This run uses the ASAP7 PDK with modified .lib files. The gates' delay, capacitance and power values were changed, so the results differ from those of the original ASAP7. The other PDK files (.lef, .gds, wire RC) are unchanged.

### config.mk
export PLATFORM = asap7
export DESIGN_NAME = wide_add_sequencer_flat
export DESIGN_NICKNAME = d
export VERILOG_FILES = /design/src/rtl/wide_add_sequencer_pkg.sv /design/src/rtl/wide_add_sequencer_if.sv /design/src/rtl/wide_add_sequencer_bentkung.sv /design/src/rtl/wide_add_sequencer.sv /design/src/flat_wrapper.sv
export SDC_FILE = /design/constraint.sdc
export NUM_CORES = 1
export LEC_CHECK = 0
export ABC_AREA = 1
export BC_NLDM_LIB_FILES = /design/modified/asap7sc7p5t_AO_RVT_FF_nldm_211120.lib /design/modified/asap7sc7p5t_INVBUF_RVT_FF_nldm_220122.lib /design/modified/asap7sc7p5t_OA_RVT_FF_nldm_211120.lib /design/modified/asap7sc7p5t_SIMPLE_RVT_FF_nldm_211120.lib /design/modified/asap7sc7p5t_SEQ_RVT_FF_nldm_220123.lib
export BUFFER_PORTS_ARGS = -buffer_cell BUFx2_ASAP7_75t_R
export CAP_MARGIN = 0
export CORE_MARGIN = 1.2
export CORE_UTILIZATION = 50
export CORNER = BC
export CTS_CLUSTER_SIZE = 12
export DETAILED_ROUTE_END_ITERATION = 7
export GPL_ROUTABILITY_DRIVEN = 0
export GPL_TIMING_DRIVEN = 1
export HOLD_SLACK_MARGIN = 15.0
export PLACE_DENSITY_LB_ADDON = 0.12
export SLEW_MARGIN = 20
export SYNTH_ARGS = -nofsm -noshare
export SYNTH_HDL_FRONTEND = slang
export SYNTH_SLANG_ARGS = --single-unit
### constraint.sdc
# times in ps, capacitances in fF
create_clock -name clk -period 535 [get_ports clk]
set_input_delay 107 -clock clk [delete_from_list [all_inputs] [get_ports clk]]
set_output_delay 107 -clock clk [all_outputs]
set_load 2 [all_outputs]
### src/rtl/wide_add_sequencer_pkg.sv
`default_nettype none
// ============================================================================
// Module : wide_add_sequencer_pkg
// Brief  : Shared constants, state encoding and counter sizing helper.
// Rev    : 1.0 - initial release
// ============================================================================
package wide_add_sequencer_pkg;

    localparam int CHUNK_W = 32;

    typedef logic [1:0] state_t;
    localparam state_t IDLE = 2'd0;
    localparam state_t RUN  = 2'd1;
    localparam state_t DONE = 2'd2;

    // Never returns less than 1 so a counter always has at least one bit.
    function automatic int clog2(input int n);
        int r;
        r = 0;
        while ((1 << r) < n) begin
            r = r + 1;
        end
        if (r == 0) begin
            r = 1;
        end
        return r;
    endfunction

endpackage
`default_nettype wire

### src/rtl/wide_add_sequencer_if.sv
`default_nettype none
// ============================================================================
// Module : wide_add_sequencer_if
// Brief  : Operand (valid/ready) and result (valid/ready) bundle.
// Rev    : 1.0 - initial release
// ============================================================================
interface wide_add_sequencer_if #(
    parameter int WIDTH = 128
);
    logic             in_valid;
    logic             in_ready;
    logic [WIDTH-1:0] in_a;
    logic [WIDTH-1:0] in_b;
    logic             in_cin;
    logic             out_valid;
    logic             out_ready;
    logic [WIDTH-1:0] out_sum;
    logic             out_cout;
    logic             out_ovf;

    modport slave (
        input  in_valid, in_a, in_b, in_cin, out_ready,
        output in_ready, out_valid, out_sum, out_cout, out_ovf
    );

    modport master (
        output in_valid, in_a, in_b, in_cin, out_ready,
        input  in_ready, out_valid, out_sum, out_cout, out_ovf
    );
endinterface
`default_nettype wire

### src/rtl/wide_add_sequencer_bentkung.sv
`default_nettype none
// ============================================================================
// Module : bentkung
// Brief  : 32-bit Brent-Kung parallel-prefix adder used as the chunk adder.
// Rev    : 1.0 - initial release
// ============================================================================
module bentkung (
    input  wire logic [31:0] a,
    input  wire logic [31:0] b,
    input  wire logic        cin,
    output logic      [31:0] s,
    output logic             cout
);
    logic [31:0] w_g;
    logic [31:0] w_p;
    logic [31:0] w_gg;
    logic [31:0] w_pp;

    assign w_g = a & b;
    assign w_p = a ^ b;

    // Carry-in folded into bit 0's generate; w_gg[i] ends as carry out of bit i.
    always_comb begin
        w_gg    = w_g;
        w_pp    = w_p;
        w_gg[0] = w_g[0] | (w_p[0] & cin);
        for (int lvl = 0; lvl < 5; lvl++) begin
            for (int i = (2 << lvl) - 1; i < 32; i += (2 << lvl)) begin
                w_gg[i] = w_gg[i] | (w_pp[i] & w_gg[i - (1 << lvl)]);
                w_pp[i] = w_pp[i] & w_pp[i - (1 << lvl)];
            end
        end
        for (int lvl = 3; lvl >= 0; lvl--) begin
            for (int i = (3 << lvl) - 1; i < 32; i += (2 << lvl)) begin
                w_gg[i] = w_gg[i] | (w_pp[i] & w_gg[i - (1 << lvl)]);
                w_pp[i] = w_pp[i] & w_pp[i - (1 << lvl)];
            end
        end
    end

    assign s    = w_p ^ {w_gg[30:0], cin};
    assign cout = w_gg[31];
endmodule
`default_nettype wire

### src/rtl/wide_add_sequencer.sv
`default_nettype none
// ============================================================================
// Module : wide_add_sequencer
// Brief  : WIDTH-bit adder built by sequencing 32-bit chunks through bentkung.
// Rev    : 1.0 - initial release
// ============================================================================
module wide_add_sequencer
    import wide_add_sequencer_pkg::*;
#(
    parameter int WIDTH = 128
) (
    input  wire logic             clk,
    input  wire logic             rst,
    wide_add_sequencer_if.slave   bus
);
    localparam int NCHUNK = WIDTH / CHUNK_W;
    localparam int CNT_W  = clog2(NCHUNK);
    localparam logic [CNT_W-1:0] LAST_CNT = CNT_W'(NCHUNK - 1);

    generate
        if (((WIDTH % CHUNK_W) != 0) || (WIDTH < 64)) begin : g_width_check
            $error("wide_add_sequencer: WIDTH must be a multiple of 32 and >= 64");
        end
    endgenerate

    state_t             r_state;
    state_t             w_state_nxt;
    logic [WIDTH-1:0]   r_a;
    logic [WIDTH-1:0]   r_b;
    logic [WIDTH-1:0]   r_sum;
    logic [CNT_W-1:0]   r_cnt;
    logic               r_carry;
    logic               r_cout;
    logic               r_ovf;

    logic               w_in_ready;
    logic               w_out_valid;
    logic               w_accept;
    logic               w_last;
    logic [CHUNK_W-1:0] w_s;
    logic               w_cout;

    bentkung u_chunk_add (
        .a    (r_a[CHUNK_W-1:0]),
        .b    (r_b[CHUNK_W-1:0]),
        .cin  (r_carry),
        .s    (w_s),
        .cout (w_cout)
    );

    assign w_accept = bus.in_valid && w_in_ready;
    assign w_last   = (r_cnt == LAST_CNT);

    always_ff @(posedge clk or posedge rst) begin
        if (rst) begin
            r_state <= IDLE;
        end else begin
            r_state <= w_state_nxt;
        end
    end

    always_comb begin
        w_state_nxt = r_state;
        case (r_state)
            IDLE: if (w_accept)      w_state_nxt = RUN;
            RUN:  if (w_last)        w_state_nxt = DONE;
            DONE: if (bus.out_ready) w_state_nxt = IDLE;
            default:                 w_state_nxt = IDLE;
        endcase
    end

    // in_ready is also gated by rst so the source never sees a ready during reset.
    always_comb begin
        w_in_ready  = 1'b0;
        w_out_valid = 1'b0;
        case (r_state)
            IDLE:    w_in_ready  = ~rst;
            DONE:    w_out_valid = 1'b1;
            default: begin
                w_in_ready  = 1'b0;
                w_out_valid = 1'b0;
            end
        endcase
    end

    always_ff @(posedge clk or posedge rst) begin
        if (rst) begin
            r_a     <= '0;
            r_b     <= '0;
            r_sum   <= '0;
            r_cnt   <= '0;
            r_carry <= 1'b0;
            r_cout  <= 1'b0;
            r_ovf   <= 1'b0;
        end else begin
            if ((r_state == IDLE) && w_accept) begin
                r_a     <= bus.in_a;
                r_b     <= bus.in_b;
                r_carry <= bus.in_cin;
                r_cnt   <= '0;
            end else if (r_state == RUN) begin
                r_sum   <= {w_s, r_sum[WIDTH-1:CHUNK_W]};
                r_a     <= {{CHUNK_W{1'b0}}, r_a[WIDTH-1:CHUNK_W]};
                r_b     <= {{CHUNK_W{1'b0}}, r_b[WIDTH-1:CHUNK_W]};
                r_carry <= w_cout;
                if (w_last) begin
                    r_cout <= w_cout;
                    // Operand sign bits sit at bit 31 of the shift regs in the final chunk.
                    r_ovf  <= (r_a[CHUNK_W-1] == r_b[CHUNK_W-1]) &&
                              (w_s[CHUNK_W-1] != r_a[CHUNK_W-1]);
                end else begin
                    r_cnt  <= r_cnt + 1'b1;
                end
            end
        end
    end

    assign bus.in_ready  = w_in_ready;
    assign bus.out_valid = w_out_valid;
    assign bus.out_sum   = r_sum;
    assign bus.out_cout  = r_cout;
    assign bus.out_ovf   = r_ovf;
endmodule
`default_nettype wire

### src/flat_wrapper.sv
// flat-port wrapper written by rule: the top's interface ports become plain ports
module wide_add_sequencer_flat import wide_add_sequencer_pkg::*;
#(
    parameter int WIDTH = 128
)
  (clk, rst, bus_in_valid, bus_in_a, bus_in_b, bus_in_cin, bus_out_ready, bus_in_ready, bus_out_valid, bus_out_sum, bus_out_cout, bus_out_ovf);
  wide_add_sequencer_if #(.WIDTH(WIDTH)) bus_i ();
  input  wire logic clk;
  input  wire logic rst;
  input wire logic [$bits(bus_i.in_valid)-1:0] bus_in_valid;
  input wire logic [$bits(bus_i.in_a)-1:0] bus_in_a;
  input wire logic [$bits(bus_i.in_b)-1:0] bus_in_b;
  input wire logic [$bits(bus_i.in_cin)-1:0] bus_in_cin;
  input wire logic [$bits(bus_i.out_ready)-1:0] bus_out_ready;
  output wire logic [$bits(bus_i.in_ready)-1:0] bus_in_ready;
  output wire logic [$bits(bus_i.out_valid)-1:0] bus_out_valid;
  output wire logic [$bits(bus_i.out_sum)-1:0] bus_out_sum;
  output wire logic [$bits(bus_i.out_cout)-1:0] bus_out_cout;
  output wire logic [$bits(bus_i.out_ovf)-1:0] bus_out_ovf;
  assign bus_i.in_valid = bus_in_valid;
  assign bus_i.in_a = bus_in_a;
  assign bus_i.in_b = bus_in_b;
  assign bus_i.in_cin = bus_in_cin;
  assign bus_i.out_ready = bus_out_ready;
  assign bus_in_ready = bus_i.in_ready;
  assign bus_out_valid = bus_i.out_valid;
  assign bus_out_sum = bus_i.out_sum;
  assign bus_out_cout = bus_i.out_cout;
  assign bus_out_ovf = bus_i.out_ovf;
  wide_add_sequencer #(.WIDTH(WIDTH)) u_core (.clk(clk), .rst(rst), .bus(bus_i));
endmodule
### asap7_excerpts/config.mk
# Some lines of asap7/config.mk
# The design's config.mk overrides what is set with ?=.
export DONT_USE_CELLS          = *x1p*_ASAP7* *xp*_ASAP7*
export DONT_USE_CELLS          += SDF* ICG*
export MIN_ROUTING_LAYER       ?= M2
export MIN_CLK_ROUTING_LAYER   ?= M4
export MAX_ROUTING_LAYER       ?= M7
### asap7_excerpts/tech.lef
# Some lines of asap7/lef/asap7_tech_1x_201209.lef
LAYER M2
  TYPE ROUTING ;
  DIRECTION HORIZONTAL ;
  WIDTH 0.018 ;
  PITCH 0.045 0.036 ;
END M2
LAYER M3
  TYPE ROUTING ;
  DIRECTION VERTICAL ;
  PITCH 0.036 ;
  WIDTH 0.018 ;
END M3
LAYER M4
  TYPE ROUTING ;
  DIRECTION HORIZONTAL ;
  PITCH 0.048 ;
  WIDTH 0.024 ;
END M4
LAYER M5
  TYPE ROUTING ;
  DIRECTION VERTICAL ;
  PITCH 0.048 ;
  WIDTH 0.024 ;
END M5
LAYER M6
  TYPE ROUTING ;
  DIRECTION HORIZONTAL ;
  PITCH 0.064 ;
  WIDTH 0.032 ;
END M6
LAYER M7
  TYPE ROUTING ;
  DIRECTION VERTICAL ;
  PITCH 0.064 ;
  WIDTH 0.032 ;
  TYPE ROUTING ;
  DIRECTION VERTICAL ;
END M7
# Some lines of asap7/lef/asap7sc7p5t_28_R_1x_220121a.lef
SITE asap7sc7p5t
  CLASS CORE ;
  SIZE 0.054 BY 0.270 ;
END asap7sc7p5t
### asap7_excerpts/setRC.tcl
# Some lines of asap7/setRC.tcl
# kohm/um and fF/um, for estimates until the routed wires are extracted.
set_layer_rc -layer M2 -resistance 4.62311E-02 -capacitance 1.84542E-01
set_layer_rc -layer M3 -resistance 3.63251E-02 -capacitance 1.53955E-01
set_layer_rc -layer M4 -resistance 2.03083E-02 -capacitance 1.89434E-01
set_layer_rc -layer M5 -resistance 1.93005E-02 -capacitance 1.71593E-01
set_layer_rc -layer M6 -resistance 1.18619E-02 -capacitance 1.76146E-01
set_layer_rc -layer M7 -resistance 1.25311E-02 -capacitance 1.47030E-01
set_wire_rc -signal -resistance 3.23151E-02 -capacitance 1.73323E-01
set_wire_rc -clock -resistance 5.13971E-02 -capacitance 1.44549E-01
### asap7_excerpts/modified/cells.lib
/* modified .lib: these are not the original PDK's values */
/* Excerpt of the modified library that the flow read. Cells: for some kinds of gate, the type with
   the most instances after synthesis (run 1). It also covers part of the worst setup path after
   layout (run 1). Delay tables are given for some arcs of that path, cut to the rows and columns
   near its slews and loads. Of an arc's conditions, only those that set its delay on the path are
   kept. Further tables are examples, with their first few index points only. All files have the
   units and conditions of the first. Other cells, attributes and tables are omitted. */
/* /design/modified/asap7sc7p5t_AO_RVT_FF_nldm_211120.lib (modified) */
library (asap7sc7p5t_AO_RVT_FF_nldm_211120) {
  delay_model : table_lookup;
  capacitive_load_unit (1,ff);
  leakage_power_unit : "1pW";
  time_unit : "1ps";
  voltage_unit : "1V";
  nom_voltage : 0.77;
  lu_table_template (delay_template_7x7_x1) {
    variable_1 : input_net_transition;
    variable_2 : total_output_net_capacitance;
  }
  power_lut_template (power_template_7x7_x1) {
    variable_1 : input_transition_time;
    variable_2 : total_output_net_capacitance;
  }
  cell (AO221x1_ASAP7_75t_R) {
    area : 0.1458;
    leakage_power () {
      value : 162.255;
    }
    pin (Y) {
      direction : output;
      function : "(A1 * A2) + (B1 * B2) + (C)";
      internal_power () {
        related_pin : "C";
        when : "(!A1 * !A2 * !B1 * !B2)";
        rise_power (power_template_7x7_x1) {
          index_1 ("5, 10, 20");
          index_2 ("0.72, 1.44");
          values ( \
            "0.0978597, 0.10178", \
            "0.0949888, 0.0987255", \
            "0.0919995, 0.0936679" \
          );
        }
      }
    }
    pin (A1) {
      direction : input;
      capacitance : 0.576838;
    }
    pin (A2) {
      direction : input;
      capacitance : 0.539233;
    }
    pin (B1) {
      direction : input;
      capacitance : 0.627479;
    }
    pin (B2) {
      direction : input;
      capacitance : 0.591345;
    }
    pin (C) {
      direction : input;
      capacitance : 0.587853;
    }
  }
  cell (AO32x1_ASAP7_75t_R) {
    area : 0.11664;
    pin (Y) {
      direction : output;
      function : "(A1 * A2 * A3) + (B1 * B2)";
      timing () {
        related_pin : "B2";
        timing_sense : positive_unate;
        timing_type : combinational;
        when : "(A1 * A2 * !A3 * B1)";
        cell_fall (delay_template_7x7_x1) {
          index_1 ("160, 320");
          index_2 ("0.72, 1.44, 2.88");
          values ( \
            "31.4633, 33.2298, 35.9707", \
            "41.8539, 43.859, 46.87" \
          );
        }
      }
    }
    pin (A1) {
      direction : input;
      capacitance : 0.611526;
    }
    pin (A2) {
      direction : input;
      capacitance : 0.516711;
    }
    pin (A3) {
      direction : input;
      capacitance : 0.569193;
    }
    pin (B1) {
      direction : input;
      capacitance : 0.5345;
    }
    pin (B2) {
      direction : input;
      capacitance : 0.487398;
    }
  }
}
/* /design/modified/asap7sc7p5t_INVBUF_RVT_FF_nldm_220122.lib (modified) */
library (asap7sc7p5t_INVBUF_RVT_FF_nldm_211120) {
  lu_table_template (delay_template_7x7_x1) {
    variable_1 : input_net_transition;
    variable_2 : total_output_net_capacitance;
  }
  cell (BUFx2_ASAP7_75t_R) {
    area : 0.0729;
    leakage_power () {
      value : 219.186;
    }
    pin (Y) {
      direction : output;
      function : "A";
      timing () {
        related_pin : "A";
        timing_sense : positive_unate;
        timing_type : combinational;
        cell_rise (delay_template_7x7_x1) {
          index_1 ("5, 10, 20");
          index_2 ("1.44, 2.88, 5.76");
          values ( \
            "9.62475, 11.3593, 14.4352", \
            "10.7812, 12.5114, 15.5891", \
            "12.8308, 14.5502, 17.62" \
          );
        }
      }
    }
    pin (A) {
      direction : input;
      capacitance : 0.536649;
    }
  }
  cell (INVx1_ASAP7_75t_R) {
    area : 0.04374;
    leakage_power () {
      value : 57.0784;
    }
    pin (Y) {
      direction : output;
      function : "!A";
    }
    pin (A) {
      direction : input;
      capacitance : 0.806785;
    }
  }
  cell (INVx2_ASAP7_75t_R) {
    area : 0.05832;
    pin (Y) {
      direction : output;
      function : "!A";
      timing () {
        related_pin : "A";
        timing_sense : negative_unate;
        timing_type : combinational;
        cell_fall (delay_template_7x7_x1) {
          index_1 ("80, 160");
          index_2 ("11.52, 23.04, 46.08");
          values ( \
            "25.1028, 37.5122, 56.9738", \
            "32.3224, 49.0191, 74.1836" \
          );
        }
      }
    }
    pin (A) {
      direction : input;
      capacitance : 1.55813;
    }
  }
}
/* /design/modified/asap7sc7p5t_OA_RVT_FF_nldm_211120.lib (modified) */
library (asap7sc7p5t_OA_RVT_FF_nldm_211120) {
  lu_table_template (delay_template_7x7_x1) {
    variable_1 : input_net_transition;
    variable_2 : total_output_net_capacitance;
  }
  cell (OAI21x1_ASAP7_75t_R) {
    area : 0.11664;
    leakage_power () {
      value : 136.446;
    }
    pin (Y) {
      direction : output;
      function : "(!A1 * !A2) + (!B)";
      timing () {
        related_pin : "A1";
        timing_sense : negative_unate;
        timing_type : combinational;
        cell_rise (delay_template_7x7_x1) {
          index_1 ("5, 10, 20");
          index_2 ("0.72, 1.44, 2.88");
          values ( \
            "5.03191, 6.29643, 8.74302", \
            "6.02548, 7.27016, 9.72424", \
            "7.68365, 9.22317, 11.852" \
          );
        }
      }
    }
    pin (A1) {
      direction : input;
      capacitance : 0.991368;
    }
    pin (A2) {
      direction : input;
      capacitance : 0.863136;
    }
    pin (B) {
      direction : input;
      capacitance : 1.10311;
    }
  }
}
/* /design/modified/asap7sc7p5t_SIMPLE_RVT_FF_nldm_211120.lib (modified) */
library (asap7sc7p5t_SIMPLE_RVT_FF_nldm_250407) {
  lu_table_template (delay_template_7x7) {
    variable_1 : input_net_transition;
    variable_2 : total_output_net_capacitance;
  }
  power_lut_template (power_template_7x7) {
    variable_1 : input_transition_time;
    variable_2 : total_output_net_capacitance;
  }
  cell (AND2x4_ASAP7_75t_R) {
    area : 0.1458;
    pin (Y) {
      direction : output;
      function : "(A * B)";
      timing () {
        related_pin : "B";
        timing_sense : positive_unate;
        timing_type : combinational;
        cell_fall (delay_template_7x7) {
          index_1 ("40, 80, 160");
          index_2 ("46.08, 92.16, 184.32");
          values ( \
            "29.3116, 45.1867, 76.8628", \
            "33.4795, 49.3449, 80.9934", \
            "39.4964, 55.3549, 87.0474" \
          );
        }
      }
    }
    pin (A) {
      direction : input;
      capacitance : 1.13957;
    }
    pin (B) {
      direction : input;
      capacitance : 1.09817;
    }
  }
  cell (AND3x1_ASAP7_75t_R) {
    area : 0.08748;
    cell_leakage_power : 100.592;
    leakage_power () {
      value : 100.592;
    }
    pin (Y) {
      direction : output;
      function : "(A * B * C)";
      internal_power () {
        related_pin : "C";
        rise_power (power_template_7x7) {
          index_1 ("5, 10");
          index_2 ("0.72, 1.44, 2.88");
          values ( \
            "0.264351, 0.27153, 0.280193", \
            "0.256556, 0.263658, 0.272348" \
          );
        }
      }
    }
    pin (A) {
      direction : input;
      capacitance : 0.659855;
    }
    pin (B) {
      direction : input;
      capacitance : 0.618571;
    }
    pin (C) {
      direction : input;
      capacitance : 0.651871;
    }
  }
  cell (FAx1_ASAP7_75t_R) {
    area : 0.20412;
    cell_leakage_power : 321.4;
    leakage_power () {
      value : 321.4;
    }
    pin (CON) {
      direction : output;
      function : "(!A * !B) + (!A * !CI) + (!B * !CI)";
      timing () {
        related_pin : "A";
        timing_sense : negative_unate;
        timing_type : combinational;
        cell_rise (delay_template_7x7) {
          index_1 ("5, 10");
          index_2 ("0.72, 1.44");
          values ( \
            "7.72536, 9.8043", \
            "8.47022, 10.5562" \
          );
        }
      }
    }
    pin (SN) {
      direction : output;
      function : "(A * B * !CI) + (A * !B * CI) + (!A * B * CI) + (!A * !B * !CI)";
    }
    pin (A) {
      direction : input;
      capacitance : 1.73679;
    }
    pin (B) {
      direction : input;
      capacitance : 1.90568;
    }
    pin (CI) {
      direction : input;
      capacitance : 1.4036;
    }
  }
  cell (NAND2x1_ASAP7_75t_R) {
    area : 0.08748;
    cell_leakage_power : 173.794;
    leakage_power () {
      value : 173.794;
    }
    pin (Y) {
      direction : output;
      function : "(!A) + (!B)";
      timing () {
        related_pin : "A";
        timing_sense : negative_unate;
        timing_type : combinational;
        cell_rise (delay_template_7x7) {
          index_1 ("5, 10");
          index_2 ("0.72, 1.44, 2.88");
          values ( \
            "4.26522, 5.36646, 7.50712", \
            "5.16669, 6.27451, 8.42974" \
          );
        }
      }
    }
    pin (A) {
      direction : input;
      capacitance : 1.01424;
    }
    pin (B) {
      direction : input;
      capacitance : 1.01572;
    }
  }
  cell (NOR2x1_ASAP7_75t_R) {
    area : 0.08748;
    cell_leakage_power : 116.517;
    leakage_power () {
      value : 116.517;
    }
    pin (Y) {
      direction : output;
      function : "(!A * !B)";
    }
    pin (A) {
      direction : input;
      capacitance : 1.01318;
    }
    pin (B) {
      direction : input;
      capacitance : 1.0269;
    }
  }
  cell (NOR2x2_ASAP7_75t_R) {
    area : 0.1458;
    pin (Y) {
      direction : output;
      function : "(!A * !B)";
      timing () {
        related_pin : "B";
        timing_sense : negative_unate;
        timing_type : combinational;
        cell_rise (delay_template_7x7) {
          index_1 ("10, 20, 40, 80");
          index_2 ("23.04, 46.08, 92.16");
          values ( \
            "29.3338, 53.644, 102.197", \
            "31.9593, 56.2888, 104.854", \
            "37.2592, 61.5006, 110.159", \
            "47.4199, 72.2479, 120.834" \
          );
        }
      }
    }
    pin (A) {
      direction : input;
      capacitance : 1.96073;
    }
    pin (B) {
      direction : input;
      capacitance : 2.07072;
    }
  }
  cell (OR2x2_ASAP7_75t_R) {
    area : 0.08748;
    cell_leakage_power : 252.046;
    leakage_power () {
      value : 252.046;
    }
    pin (Y) {
      direction : output;
      function : "(A) + (B)";
      timing () {
        related_pin : "A";
        timing_sense : positive_unate;
        timing_type : combinational;
        cell_rise (delay_template_7x7) {
          index_1 ("5, 10, 20");
          index_2 ("1.44, 2.88, 5.76");
          values ( \
            "9.71292, 11.3145, 14.1379", \
            "10.7742, 12.3716, 15.2003", \
            "12.7744, 14.3718, 17.193" \
          );
        }
      }
    }
    pin (A) {
      direction : input;
      capacitance : 0.493742;
    }
    pin (B) {
      direction : input;
      capacitance : 0.491956;
    }
  }
  cell (TIEHIx1_ASAP7_75t_R) {
    area : 0.04374;
    cell_leakage_power : 1.24538;
    leakage_power () {
      value : 1.24538;
    }
    pin (H) {
      direction : output;
      function : "1";
    }
  }
  cell (XOR2x2_ASAP7_75t_R) {
    area : 0.16038;
    cell_leakage_power : 252.352;
    leakage_power () {
      value : 252.352;
    }
    pin (Y) {
      direction : output;
      function : "(A * !B) + (!A * B)";
      timing () {
        related_pin : "A";
        timing_sense : non_unate;
        timing_type : combinational;
        cell_rise (delay_template_7x7) {
          index_1 ("5, 10, 20");
          index_2 ("1.44, 2.88, 5.76");
          values ( \
            "14.552, 16.1806, 18.953", \
            "15.4763, 17.1075, 19.8794", \
            "17.0839, 18.7165, 21.4901" \
          );
        }
      }
    }
    pin (A) {
      direction : input;
      capacitance : 1.03566;
    }
    pin (B) {
      direction : input;
      capacitance : 1.12501;
    }
  }
}
/* /design/modified/asap7sc7p5t_SEQ_RVT_FF_nldm_220123.lib (modified) */
library (asap7sc7p5t_SEQ_RVT_FF_nldm_220123) {
  lu_table_template (delay_template_7x7) {
    variable_1 : input_net_transition;
    variable_2 : total_output_net_capacitance;
  }
  power_lut_template (passive_power_template_7x1) {
    variable_1 : input_transition_time;
  }
  cell (DFFASRHQNx1_ASAP7_75t_R) {
    area : 0.37908;
    leakage_power () {
      value : 305.074;
    }
    pin (QN) {
      direction : output;
      function : "IQN";
      timing () {
        related_pin : "CLK";
        timing_sense : non_unate;
        timing_type : rising_edge;
        cell_rise (delay_template_7x7) {
          index_1 ("5, 10, 20");
          index_2 ("23.04, 46.08");
          values ( \
            "61.938, 98.2242", \
            "62.8362, 99.2646", \
            "64.4592, 100.895" \
          );
        }
      }
    }
    pin (CLK) {
      direction : input;
      capacitance : 0.483026;
      internal_power () {
        when : "(!D * !RESETN * !SETN * !QN)";
        rise_power (passive_power_template_7x1) {
          index_1 ("5, 10");
          values ( \
            "0.351225, 0.346143" \
          );
        }
      }
    }
    pin (D) {
      direction : input;
      capacitance : 0.598492;
    }
    pin (RESETN) {
      direction : input;
      capacitance : 0.770793;
    }
    pin (SETN) {
      direction : input;
      capacitance : 1.11788;
    }
    ff (IQN,IQNN) {
      clear : "!SETN";
      clocked_on : "CLK";
      next_state : "!D";
      preset : "!RESETN";
    }
  }
}
The following results are with the modified .lib, not the original.
Yosys cells after proc, flatten, opt, wreduce, memory -nomap -nowiden
Index checks and enable logic that the tools add are counted.
W data, S select, Z words.
Word-level totals
  register bits: 391
  bits of input ports: 261
  output and inout port bits: 132
  logic and storage cells: 189
Cells by class
  add/sub/neg operators: 1
  equality and inequality tests: 9
  muxes and demuxes: 15
  bitwise gates (word level): 147
  reductions and logical operators: 9
Operator list (number)
  $mux W128: 4
  $and A1 B1 Y1: 84
  $xor A32 B32 Y32: 2
  $or A1 B1 Y1: 58
  $and A32 B32 Y32: 1
  $mux W2: 6
  $pmux W2 S3: 1
  $reduce_and A3 Y1: 2
  $eq A2 B2 Y1 const B: 2
  $mux W1: 4
  $ne A2 B1 Y1 const B: 2
  $ne A2 B2 Y1 const B: 2
  $reduce_and A2 Y1: 2
  $logic_and A1 B1 Y1: 3
  $add A2 B1 Y2 const B: 1
  $eq A2 B1 Y1 const B: 1
  $logic_not A2 Y1: 1
  $not A1 Y1: 2
  $reduce_bool A2 Y1: 1
  $eq A1 B1 Y1: 1
  $ne A1 B1 Y1: 1

Depth between registers and ports, before layout
Gate-level depths: netlist (run 1).
  depth after elaboration: 22
  depth in mapped cells: 18

Modules after synthesis
A second synthesis (run 1) with hierarchy kept.
Second synthesis, totals
  cells, all modules: 2994
  area total of the unflattened synthesis: 406.578 µm²
By module, submodules not included
  wide_add_sequencer: instances 1, cells each 2774, area each 384.256 µm²
  bentkung: instances 1, cells each 220, area each 22.322 µm²

Worst setup path before layout (run 1)
No wires, ideal clock.
  path kind: input to output
  from: input rst
  to: output bus_in_ready
  data arrival time: 470.6 ps
  required time: 428.0 ps
  slack: -42.6 ps
  stages on the path: 5
  cells stage by stage: INVx2 > AND3x1 > BUFx4f > BUFx3 > BUFx2
On the way
  cells in the longest elaborated chain, start to end: 2
Ends and longest elaborated chain
  start, declared: line flat_wrapper.sv:9  | input wire logic rst;
  $not A1 Y1: line wide_add_sequencer.sv:77  | IDLE: w_in_ready = ~rst;
  $mux W1: line wide_add_sequencer.sv:76  | case (r_state)
  end, declared: line flat_wrapper.sv:15  | output wire logic [$bits(bus_i.in_ready)-1:0] bus_in_ready;
Every way passes these cells.

Final worst setup path (run 1)
  from: register u_core.r_state[1]
  to: register u_core.r_b[90]
On the way
  cells in the longest elaborated chain, start to end: 5
  elaborated cells on any way between the ends: 7
Ends and longest elaborated chain
  start, declared: line wide_add_sequencer.sv:26  | state_t r_state;
  start signal, assigned: line wide_add_sequencer.sv:58  | r_state <= w_state_nxt;
  $logic_not A2 Y1: line wide_add_sequencer.sv:76, wide_add_sequencer.sv:96
  $mux W1: line wide_add_sequencer.sv:76
  $logic_and A1 B1 Y1: line wide_add_sequencer.sv:51  | assign w_accept = bus.in_valid && w_in_ready;
  $logic_and A1 B1 Y1: line wide_add_sequencer.sv:96  | if ((r_state == IDLE) && w_accept) begin
  $mux W128 or $reduce_bool A2 Y1 (tied branches)
  end signal, assigned: line wide_add_sequencer.sv:98  | r_b <= bus.in_b;
  end signal, assigned: line wide_add_sequencer.sv:104  | r_b <= {{CHUNK_W{1'b0}}, r_b[WIDTH-1:CHUNK_W]};
  end, declared: line wide_add_sequencer.sv:29  | logic [WIDTH-1:0] r_b;
Several ways; a longest one is shown, not always the timed one.
A chain may end at the register's enable or synchronous reset.

The excerpt's cells in the synthesized netlist (run 1)
Instances and area
  INVx1: number 417, total area 18.240 µm²
  DFFASRHQNx1: number 391, total area 148.220 µm²
  AND3x1: number 285, total area 24.932 µm²
  AO221x1: number 180, total area 26.244 µm²
  BUFx2: number 113, total area 8.238 µm²
  AO32x1: number 78, total area 9.098 µm²
  NOR2x1: number 44, total area 3.849 µm²
  XOR2x2: number 36, total area 5.774 µm²
  NAND2x1: number 35, total area 3.062 µm²
  FAx1: number 17, total area 3.470 µm²
  OAI21x1: number 9, total area 1.050 µm²
  AND2x4: number 1, total area 0.146 µm²
  OR2x2: number 1, total area 0.087 µm²
  INVx2: number 1, total area 0.058 µm²
  TIEHIx1: number 1, total area 0.044 µm²
  types not in the excerpt (12): number 221, total area 22.176 µm²
  all cells: number 1830, total area 274.687 µm²

Worst setup path after layout (run 1), arc by arc
With extracted wires. A load is pins plus wire; the timer also models wire resistance, so a delay can differ from the table's value at that load.
Start of the path
  path kind: register to register
  launch clock arrival: 51.7 ps
Arcs
  DFFASRHQNx1: arc CLK to QN, transitions rise to rise, wire delay to the input 0.0 ps, input slew 7.1 ps, load capacitance 32.49 fF, arc delay 72.4 ps, output arrival 124.1 ps
  INVx1: arc A to Y, transitions rise to fall, wire delay to the input 12.4 ps, input slew 133.3 ps, load capacitance 2.28 fF, arc delay 17.4 ps, output arrival 153.8 ps
  NOR2x2: arc B to Y, transitions fall to rise, wire delay to the input 0.2 ps, input slew 25.1 ps, load capacitance 29.62 fF, arc delay 36.0 ps, output arrival 190.1 ps
  INVx2: arc A to Y, transitions rise to fall, wire delay to the input 2.9 ps, input slew 81.5 ps, load capacitance 45.89 fF, arc delay 47.6 ps, output arrival 240.6 ps
  AND2x4: arc B to Y, transitions fall to fall, wire delay to the input 3.6 ps, input slew 100.7 ps, load capacitance 118.78 fF, arc delay 35.7 ps, output arrival 279.9 ps
  AO32x1: arc B2 to Y, transitions fall to fall, wire delay to the input 59.7 ps, input slew 198.0 ps, load capacitance 0.79 fF, arc delay 34.1 ps, output arrival 373.7 ps
  AO21x1: arc B to Y, transitions fall to fall, wire delay to the input 0.1 ps, input slew 7.8 ps, load capacitance 0.65 fF, arc delay 9.4 ps, output arrival 383.1 ps
End of the path
  data arrival time: 383.1 ps
  required time: 579.4 ps
  slack: 196.3 ps

The following results are with the modified .lib, not the original.
==> reports/results.tsv, run 1 <==
metric	value	unit
status	completed	
h-tree-depth	2	
path_class	flip-flop to flip-flop	
netlist.area_leader.share	54.0	%
avgRoutedWirePerCell	2.50	um
ys_seq_area_share	54.0	%
synth_top_area_cell	DFFASRHQNx1	
fin_area	327	um2
fin_hold_ws	26.5	ps
first_pass_iters	6	
coreArea	543	um2
initial_utilization	50.6	%
synth-seq-cells	391	
hpwl	4.84	mm
rows	86	
max_freq	2950	MHz
fin_cells	2698	
drcViolationCount	0	
drive_gt1_share	20.4	%
vias	20400	
dpl-instance-area	315	um2
postSynthCellCount	1830	
antenna_cells	0	
power.density	16500	nW/um2
cts_setup_buffers	0	
ant_nets	0	
drv_cap	0	
hold_class	flip-flop to flip-flop	
fin_tns_setup	0	ps
cts-root-buf	BUFx8	
grt_pass1_vias	17800	
r2r_cells	6	
p_leak	273	nW
clk_pin_slew_worst_paths	7	ps
endpoint_kind	flip-flop	
drt-total-wl	6.74	mm
grt_overflow	0	
synth_area_leaders	DFFASRHQNx1, AO221x1, AND3x1, INVx1, AO21x1	
hold_viol	0	
area_growth	19.1	%
fin_crit_sh	63.3	%
slew_headroom	4.07	%
tritoncts	built	
peakVddDrop	4470	uV
start_kind	flip-flop	
io_buffers	392	
fin_crit	339	ps
cts_hold_buffers	0	
syn_area	275	um2
cts_sinks	391	
final_max_slew_viol_count	0	
die_w	25.8	um
crit_required	579	ps
grt_use_total	11.8	%
hold_depth	2	
dp_cells	2656	
rsz0062_at_grt	no	
clock_latency	52	ps
fin_skew	6.30	ps
ioPinCount	393	
avgSynthCellArea	0.150	um2
cts_buffers	38	
fin_nets	2802	
cp.arrival	383	ps
tightest_slew	307	ps
grt_pass1_wl	10.1	mm
drt_iter0_markers	833	
cp_max_fo	157	
die_y	25.8	um
via_per_inst	7.55	
grt_max_degree	158	
cts_resized	0	
yosysWarnings	1	
die_area	668	um2
synthDistinctLibCells	27	
finalSetupViolCount	0	
cts_max_path_buffers	3	
==> power breakdown <==
group	leakage, nW	switching, mW	internal, mW	total, mW
combinational	172	1.44	0.969	2.41
sequential	69.1	0.279	1.80	2.08
clock	32.3	0.406	0.512	0.919
total	273	2.12	3.28	5.40
==> cell usage after synthesis <==
cell type	instances
INVx1	417
DFFASRHQNx1	391
AND3x1	285
AO221x1	180
AO21x1	152
BUFx2	113
AO32x1	78
NOR2x1	44
XOR2x2	36
NAND2x1	35
BUFx6f	20
FAx1	17
MAJx2	12
AOI21x1	11
OAI21x1	9
AND2x2	6
BUFx4f	6
BUFx3	5
OA21x2	3
BUFx12f	2
NAND3x1	2
AND2x4	1
INVx2	1
NAND2x2	1
OAI22x1	1
OR2x2	1
TIEHIx1	1
==> final timing paths <==
path,startpoint,end,slack [ps]
min in group asynchronous,rst,u_core.r_b[99],63
worst min register to register,u_core.r_b[117],u_core.r_b[85],26
worst max register to register,u_core.r_state[1],u_core.r_b[90],196
worst max-delay path,u_core.r_state[1],u_core.r_b[90],196
worst min-delay path,u_core.r_b[117],u_core.r_b[85],26
max in group asynchronous,rst,u_core.r_a[78],256
==> metrics by stage <==
stage	worst slack, ps	total power [mW]	util (%)
final	196	5.40	60.3
after global routing	190	5.59	60.3
after CTS	207	5.40	60.3
after detailed placement	214	4.48	57.9
after global placement	215	4.45	57.9
after floorplan	58.8	4.18	-
==> kinds of logic after synthesis <==
family | after synthesis | synth area share (%)
buffers and inverters | 564 | 11.3
AOI/OAI and AO/OA | 434 | 18.7
DFF | 391 | 54.0
and+or+nand+nor | 375 | 12.0
xor gates and xnor gates | 36 | 2.10
adders and majority gates | 29 | 1.84
other | 1 | 0.0159
==> final cells by class <==
class	count	area, um2
multi-input combinational	874	95.5
sequential	391	148
tap	172	5.02
inverter	418	18.4
clock buffer	42	12.7
tie	391	17.1
fill	2945	216
timing repair buffer	410	30.3
==> worst max-delay path: stages (launching register included) <==
cell	delay (ps)
DFFASRHQNx1	72
INVx1	17
NOR2x2	36
INVx2	48
AND2x4	36
AO32x1	34
AO21x1	9
==> cells in the final DEF (no fill, tap or decap), drive strengths merged <==
| cell type | synthesis | final |
|---|---|---|
| AND2 | 7 | 7 |
| AND3 | 285 | 285 |
| AO21 | 152 | 152 |
| AO221 | 180 | 180 |
| AO32 | 78 | 78 |
| AOI21 | 11 | 11 |
| BUF | 146 | 452 |
| DFFASRHQN | 391 | 391 |
| FA | 17 | 17 |
| INV | 418 | 418 |
| MAJ | 12 | 12 |
| NAND2 | 36 | 36 |
| NAND3 | 2 | 2 |
| NOR2 | 44 | 44 |
| OA21 | 3 | 3 |
| OAI21 | 9 | 9 |
| OAI22 | 1 | 1 |
| OR2 | 1 | 1 |
| TIEHI | 1 | 391 |
| XOR2 | 36 | 36 |
==> routing by layer <==
metal | global-route usage [%] | wire (um) | vias up
M1 | - | - | 7138
M2 | 28.4 | 2400 | 11200
M3 | 22.3 | 3140 | 1731
M4 | 3.81 | 878 | 274
M5 | 3.78 | 325 | 0
M6 | 0 | 0 | 0
M7 | 0 | 0 | -
==> sequential cells by signal (all words and copies together), names as in the netlist <==
register,count
u_core.bus.out_ovf,1
u_core.bus.out_cout,1
u_core.r_carry,1
u_core.r_cnt,2
u_core.r_state,2
u_core.r_b,128
u_core.r_a,128
u_core.bus.out_sum,128
(Power assumes the default switching activity.)
==> inputs of run 2 (changes only) <==
==> constraint.sdc (replaced) <==
# times in ps, capacitances in fF
create_clock -name clk -period 330 [get_ports clk]
set_input_delay 66 -clock clk [delete_from_list [all_inputs] [get_ports clk]]
set_output_delay 66 -clock clk [all_outputs]
set_load 2 [all_outputs]
The following results are with the modified .lib, not the original.
==> reports/results.tsv, run 2 (synthesis results as in run 1) <==
metric	value	unit	change
die_area	668	um2	unchanged
status	finished, violations left		was completed
power.density	26700	nW/um2	was 16500 nW/um2
final_common_cell	INVx1		unchanged
grt_overflow	0		unchanged
ioPinCount	393		unchanged
route.m3.wl	3.12	mm	was 3.14 mm
avgRoutedWirePerCell	2.50	um	about the same
drt-total-wl	6.76	mm	was 6.74 mm
total_power	8.77	mW	was 5.40 mW
drt_iter0_markers	829		was 833
grt_use_total	11.9	%	was 11.8%
wl_m2	2.41	mm	was 2.40 mm
max_freq	3730	MHz	was 2950 MHz
fin_skew	6.26	ps	was 6.30 ps
cts_buffers	38		unchanged
clk_pin_slew_worst_paths	7	ps	about the same
timing.rr.end	u_core.r_a[103]		was u_core.r_b[90]
peakVddDrop	7580	uV	was 4470 uV
cts-root-buf	BUFx8		unchanged
hold_class	input port to asynchronous set/reset pin		was flip-flop to flip-flop
final_cell_mix	INVx1, BUFx2, DFFASRHQNx1, TIEHIx1, AND3x1		unchanged
area_growth	19.6	%	was 19.1%
p_leak	276	nW	was 273 nW
fin_hold_ws	23.7	ps	was 26.5 ps
grt_pass1_wl	10.2	mm	was 10.1 mm
first_pass_iters	6		unchanged
fin_nets	2808		was 2802
crit_required	375	ps	was 579 ps
violations	slew limit		
path_class	flip-flop to flip-flop		unchanged
rows	86		unchanged
drive_gt1_share	20.6	%	was 20.4%
start_kind	flip-flop		unchanged
dpl-instance-area	316	um2	was 315 um2
dr_wl_m4	931	um	was 878 um
slew_headroom	-6.11	%	was 4.07%
via_per_inst	7.56		was 7.55
cts_max_path_buffers	3		unchanged
clock_latency	52	ps	about the same
fin_crit_sh	81.3	%	was 63.3%
cp.arrival	313	ps	was 383 ps
fin_tns_setup	0	ps	unchanged
finalSetupViolCount	0		unchanged
fin_area	328	um2	was 327 um2
tightest_slew	340	ps	was 307 ps
r2r-start	u_core.r_state[1]		unchanged
final_max_slew_viol_count	49		was 0
fillers	2944		was 2945
cts_resized	0		unchanged
cts_hold_buffers	0		unchanged
vias	20400		about the same
cts_sinks	391		unchanged
die_y	25.8	um	unchanged
hold_viol	0		unchanged
initial_utilization	50.6	%	unchanged
drcViolationCount	0		unchanged
grt_pass1_vias	17900		was 17800
hpwl	4.86	mm	was 4.84 mm
fin_crit	268	ps	was 339 ps
cts_setup_buffers	0		unchanged
ant_nets	0		unchanged
reg2reg_slack	62	ps	was 196 ps
r2r_cells	6		unchanged
grt_max_degree	122		was 158
rsz0062_at_grt	no		unchanged
h-tree-depth	2		unchanged
drv_cap	0		unchanged
cp_max_fo	99		was 157
tritoncts	built		unchanged
die_w	25.8	um	unchanged
antenna_cells	0		unchanged
io_buffers	392		unchanged
endpoint_kind	flip-flop		unchanged
coreArea	543	um2	unchanged
[run 2: changes by cell type in the layout (fill, tap and decap cells not counted)]
cell          change
BUFx3             -7
CKINVDCx5p33      +1
BUFx6f           +12
BUFx16f           -1
[run 2: area by class of cell]
cell class	count	area [um2]	area share [%]
multi-input cells	874	95.5	29.1
flip-flops and latches	391	148	45.1
clock buffers	40	12.1	3.68
inverters	418	18.4	5.59
tie cells	391	17.1	5.21
clock inverters	1	0.321	0.0977
well taps	172	5.02	1.53
repair buffers	416	31.8	9.68
[run 2: report_power, final]
part           leakage (nW)  switching [mW]  internal, mW  total (mW)
Combinational           176            2.36          1.61        3.98
Clock                  30.8           0.657         0.792        1.45
Sequential             69.1           0.428          2.92        3.34
[run 2: stage by stage]
step                instances  util [%]  worst slack (ps)
CTS                      2702      60.4              83.6
global route             2703      60.5              64.2
floorplan                2220         -              15.7
finish                   2703      60.5              61.6
global placement         2661      58.1              98.2
detailed placement       2661      58.1              93.3
[run 2: worst max-delay path by stage]
stage	end	slack, ps	startpoint	depth (start not counted)
finish	u_core.r_a[103]	62	u_core.r_state[1]	6
global route	bus_in_ready	64	u_core.r_state[1]	3
CTS	bus_in_ready	84	u_core.r_state[1]	3
detailed placement	u_core.r_b[91]	93	rst	7
global placement	bus_in_ready	98	rst	4
floorplan	bus_in_ready	16	rst	5
[run 2: critical path, cell delays in order (launching register included)]
cell and delay [ps]:
DFFASRHQNx1 26, BUFx6f 22, AND3x4 26, NAND2x2 9
AND2x4 13, BUFx6f 39, AO32x1 21
[run 2: metal layers]
| layer | GRT usage, % | up-vias | share of wire [%] |
|---|---|---|---|
| M4 | 4.13 | 270 | 14 |
| M1 | - | 7150 | - |
| M6 | 0 | 0 | 0 |
| M3 | 22.5 | 1665 | 46 |
| M7 | 0 | - | 0 |
| M5 | 3.36 | 0 | 4.4 |
| M2 | 28.9 | 11300 | 36 |
==> inputs of run 3 (changes only) <==
==> constraint.sdc (replaced) <==
# times in ps, capacitances in fF
create_clock -name clk -period 227 [get_ports clk]
set_input_delay 45.4 -clock clk [delete_from_list [all_inputs] [get_ports clk]]
set_output_delay 45.4 -clock clk [all_outputs]
set_load 2 [all_outputs]
The following results are with the modified .lib, not the original.
==> reports/results.tsv, run 3 (synthesis results as in run 1) <==
metric	value	unit	change
via_per_inst	7.21		was 7.56
grt_use_total	12.7	%	was 11.9%
ant_nets	0		unchanged
grt_pass1_wl	10.9	mm	was 10.2 mm
r2r-start	u_core.r_b[0]		was u_core.r_state[1]
cts-root-buf	BUFx8		unchanged
final_max_slew_viol_count	0		was 49
timing.rr.end	u_core.bus.out_ovf		was u_core.r_a[103]
cts_sinks	391		unchanged
fin_skew	5.37	ps	was 6.26 ps
h-tree-depth	2		unchanged
rows	86		unchanged
r2r_cells	18		was 6
io_buffers	392		unchanged
grt_pass1_vias	19900		was 17900
path_class	flip-flop to flip-flop		unchanged
power.density	36600	nW/um2	was 26700 nW/um2
pre_cts_ws	41.8	ps	was 93.3 ps
tightest_slew	227	ps	was 340 ps
start_kind	flip-flop		unchanged
hold_depth	4		
final_cell_mix	BUFx2, INVx1, DFFASRHQNx1, TIEHIx1, AND3x1		was INVx1, BUFx2, DFFASRHQNx1, TIEHIx1, AND3x1
fin_crit_sh	83.5	%	was 81.3%
p_leak	314	nW	was 276 nW
grt_overflow	0		unchanged
hpwl	4.96	mm	was 4.86 mm
vias	21900		was 20400
ioPinCount	393		unchanged
cts_buffers	38		unchanged
crit_required	267	ps	was 375 ps
final_util	65.1	%	was 60.5%
drcViolationCount	0		unchanged
reg2reg_slack	37	ps	was 62 ps
clk_pin_slew_worst_paths	7	ps	about the same
final_common_cell	BUFx2		was INVx1
drt_iter0_markers	896		was 829
rsz0062_at_grt	no		unchanged
hold_class	input port to flip-flop		was input port to asynchronous set/reset pin
first_pass_iters	4		was 6
fin_tns_setup	0	ps	unchanged
hold_viol	0		unchanged
avgRoutedWirePerCell	2.35	um	was 2.50 um
coreArea	543	um2	unchanged
max_freq	5280	MHz	was 3730 MHz
hold_end	u_core.r_a[67]		
fin_area	354	um2	was 328 um2
drt-total-wl	7.15	mm	was 6.76 mm
cp_max_fo	3		was 99
finalSetupViolCount	0		unchanged
status	completed		was finished, violations left
endpoint_kind	flip-flop		unchanged
fin_ws	37.5	ps	was 61.6 ps
fin_cells	3043		was 2703
antenna_cells	0		unchanged
drive_gt1_share	30.0	%	was 20.6%
grt_max_degree	109		was 122
cts_setup_buffers	0		unchanged
fin_crit	190	ps	was 268 ps
fin_hold_ws	18.3	ps	was 23.7 ps
dp_cells	2670		was 2661
die_y	25.8	um	unchanged
tritoncts	built		unchanged
initial_utilization	50.6	%	unchanged
total_power	12.9	mW	was 8.77 mW
hp-start	bus_in_a[67]		
drv_cap	0		unchanged
cp.arrival	229	ps	was 313 ps
die_w	25.8	um	unchanged
area_growth	28.7	%	was 19.6%
peakVddDrop	17700	uV	was 7580 uV
die_area	668	um2	unchanged
fin_nets	3147		was 2808
cts_max_path_buffers	3		unchanged
slew_headroom	29.1	%	was -6.11%
clock_latency	52	ps	about the same
dpl-instance-area	317	um2	was 316 um2
## run 3: worst max path at each step
stage,from,to,slack [ps],depth (start not counted)
2_1_floorplan,rst,bus_in_ready,5,5
3_3_place_gp,u_core.r_b[0],u_core.bus.out_ovf,43,18
3_5_place_dp,u_core.r_b[0],u_core.bus.out_ovf,42,18
4_1_cts,u_core.r_state[1],bus_out_valid,28,3
5_1_grt,u_core.r_b[0],u_core.bus.out_ovf,29,18
6_report,u_core.r_b[0],u_core.bus.out_ovf,37,18
## run 3: report_power, final
part	switching [mW]	internal, mW
Sequential	0.637	4.24
Combinational	3.49	2.40
Clock	0.958	1.21
## run 3: routing by layer
| layer | track usage, % | share of wire, % | wire length (um) | vias to the layer above |
|---|---|---|---|---|
| M7 | 0 | 0 | 0 | - |
| M6 | 0 | 0 | 0 | 0 |
| M5 | 3.31 | 4.2 | 297 | 2 |
| M4 | 3.72 | 14 | 980 | 277 |
| M3 | 25.2 | 48 | 3440 | 1958 |
| M2 | 30.2 | 34 | 2440 | 11900 |
| M1 | - | - | - | 7829 |
## run 3: repair_timing
item,CTS,global route
hold buffers,331,0
setup endpoints to repair,0,0
endpoints found under the hold margin,287,0
resized for setup,0,0
## run 3: critical path, cell delays in order, from the launching register on
cell and delay (ps):
DFFASRHQNx1 23, INVx1 7, FAx1 10, INVx1 6
FAx1 17, OAI22x1 9, OAI21x1 11, INVx1 7
NAND2x1 7, AOI21x1 7, OAI21x1 8, AND2x2 11
OAI21x1 7, AOI21x1 7, FAx1 11, INVx1 6
AO21x1 7, AND3x1 10, AO21x1 6
## run 3: final cells by class
| cell class | instances | area (um2) |
|---|---|---|
| flip-flops and latches | 391 | 148 |
| inverters | 418 | 18.7 |
| repair buffers | 755 | 56.3 |
| fillers | 2751 | 189 |
| clock buffers | 42 | 12.7 |
| multi-input cells | 874 | 95.5 |
| well taps | 172 | 5.02 |
| tie cells | 391 | 17.1 |
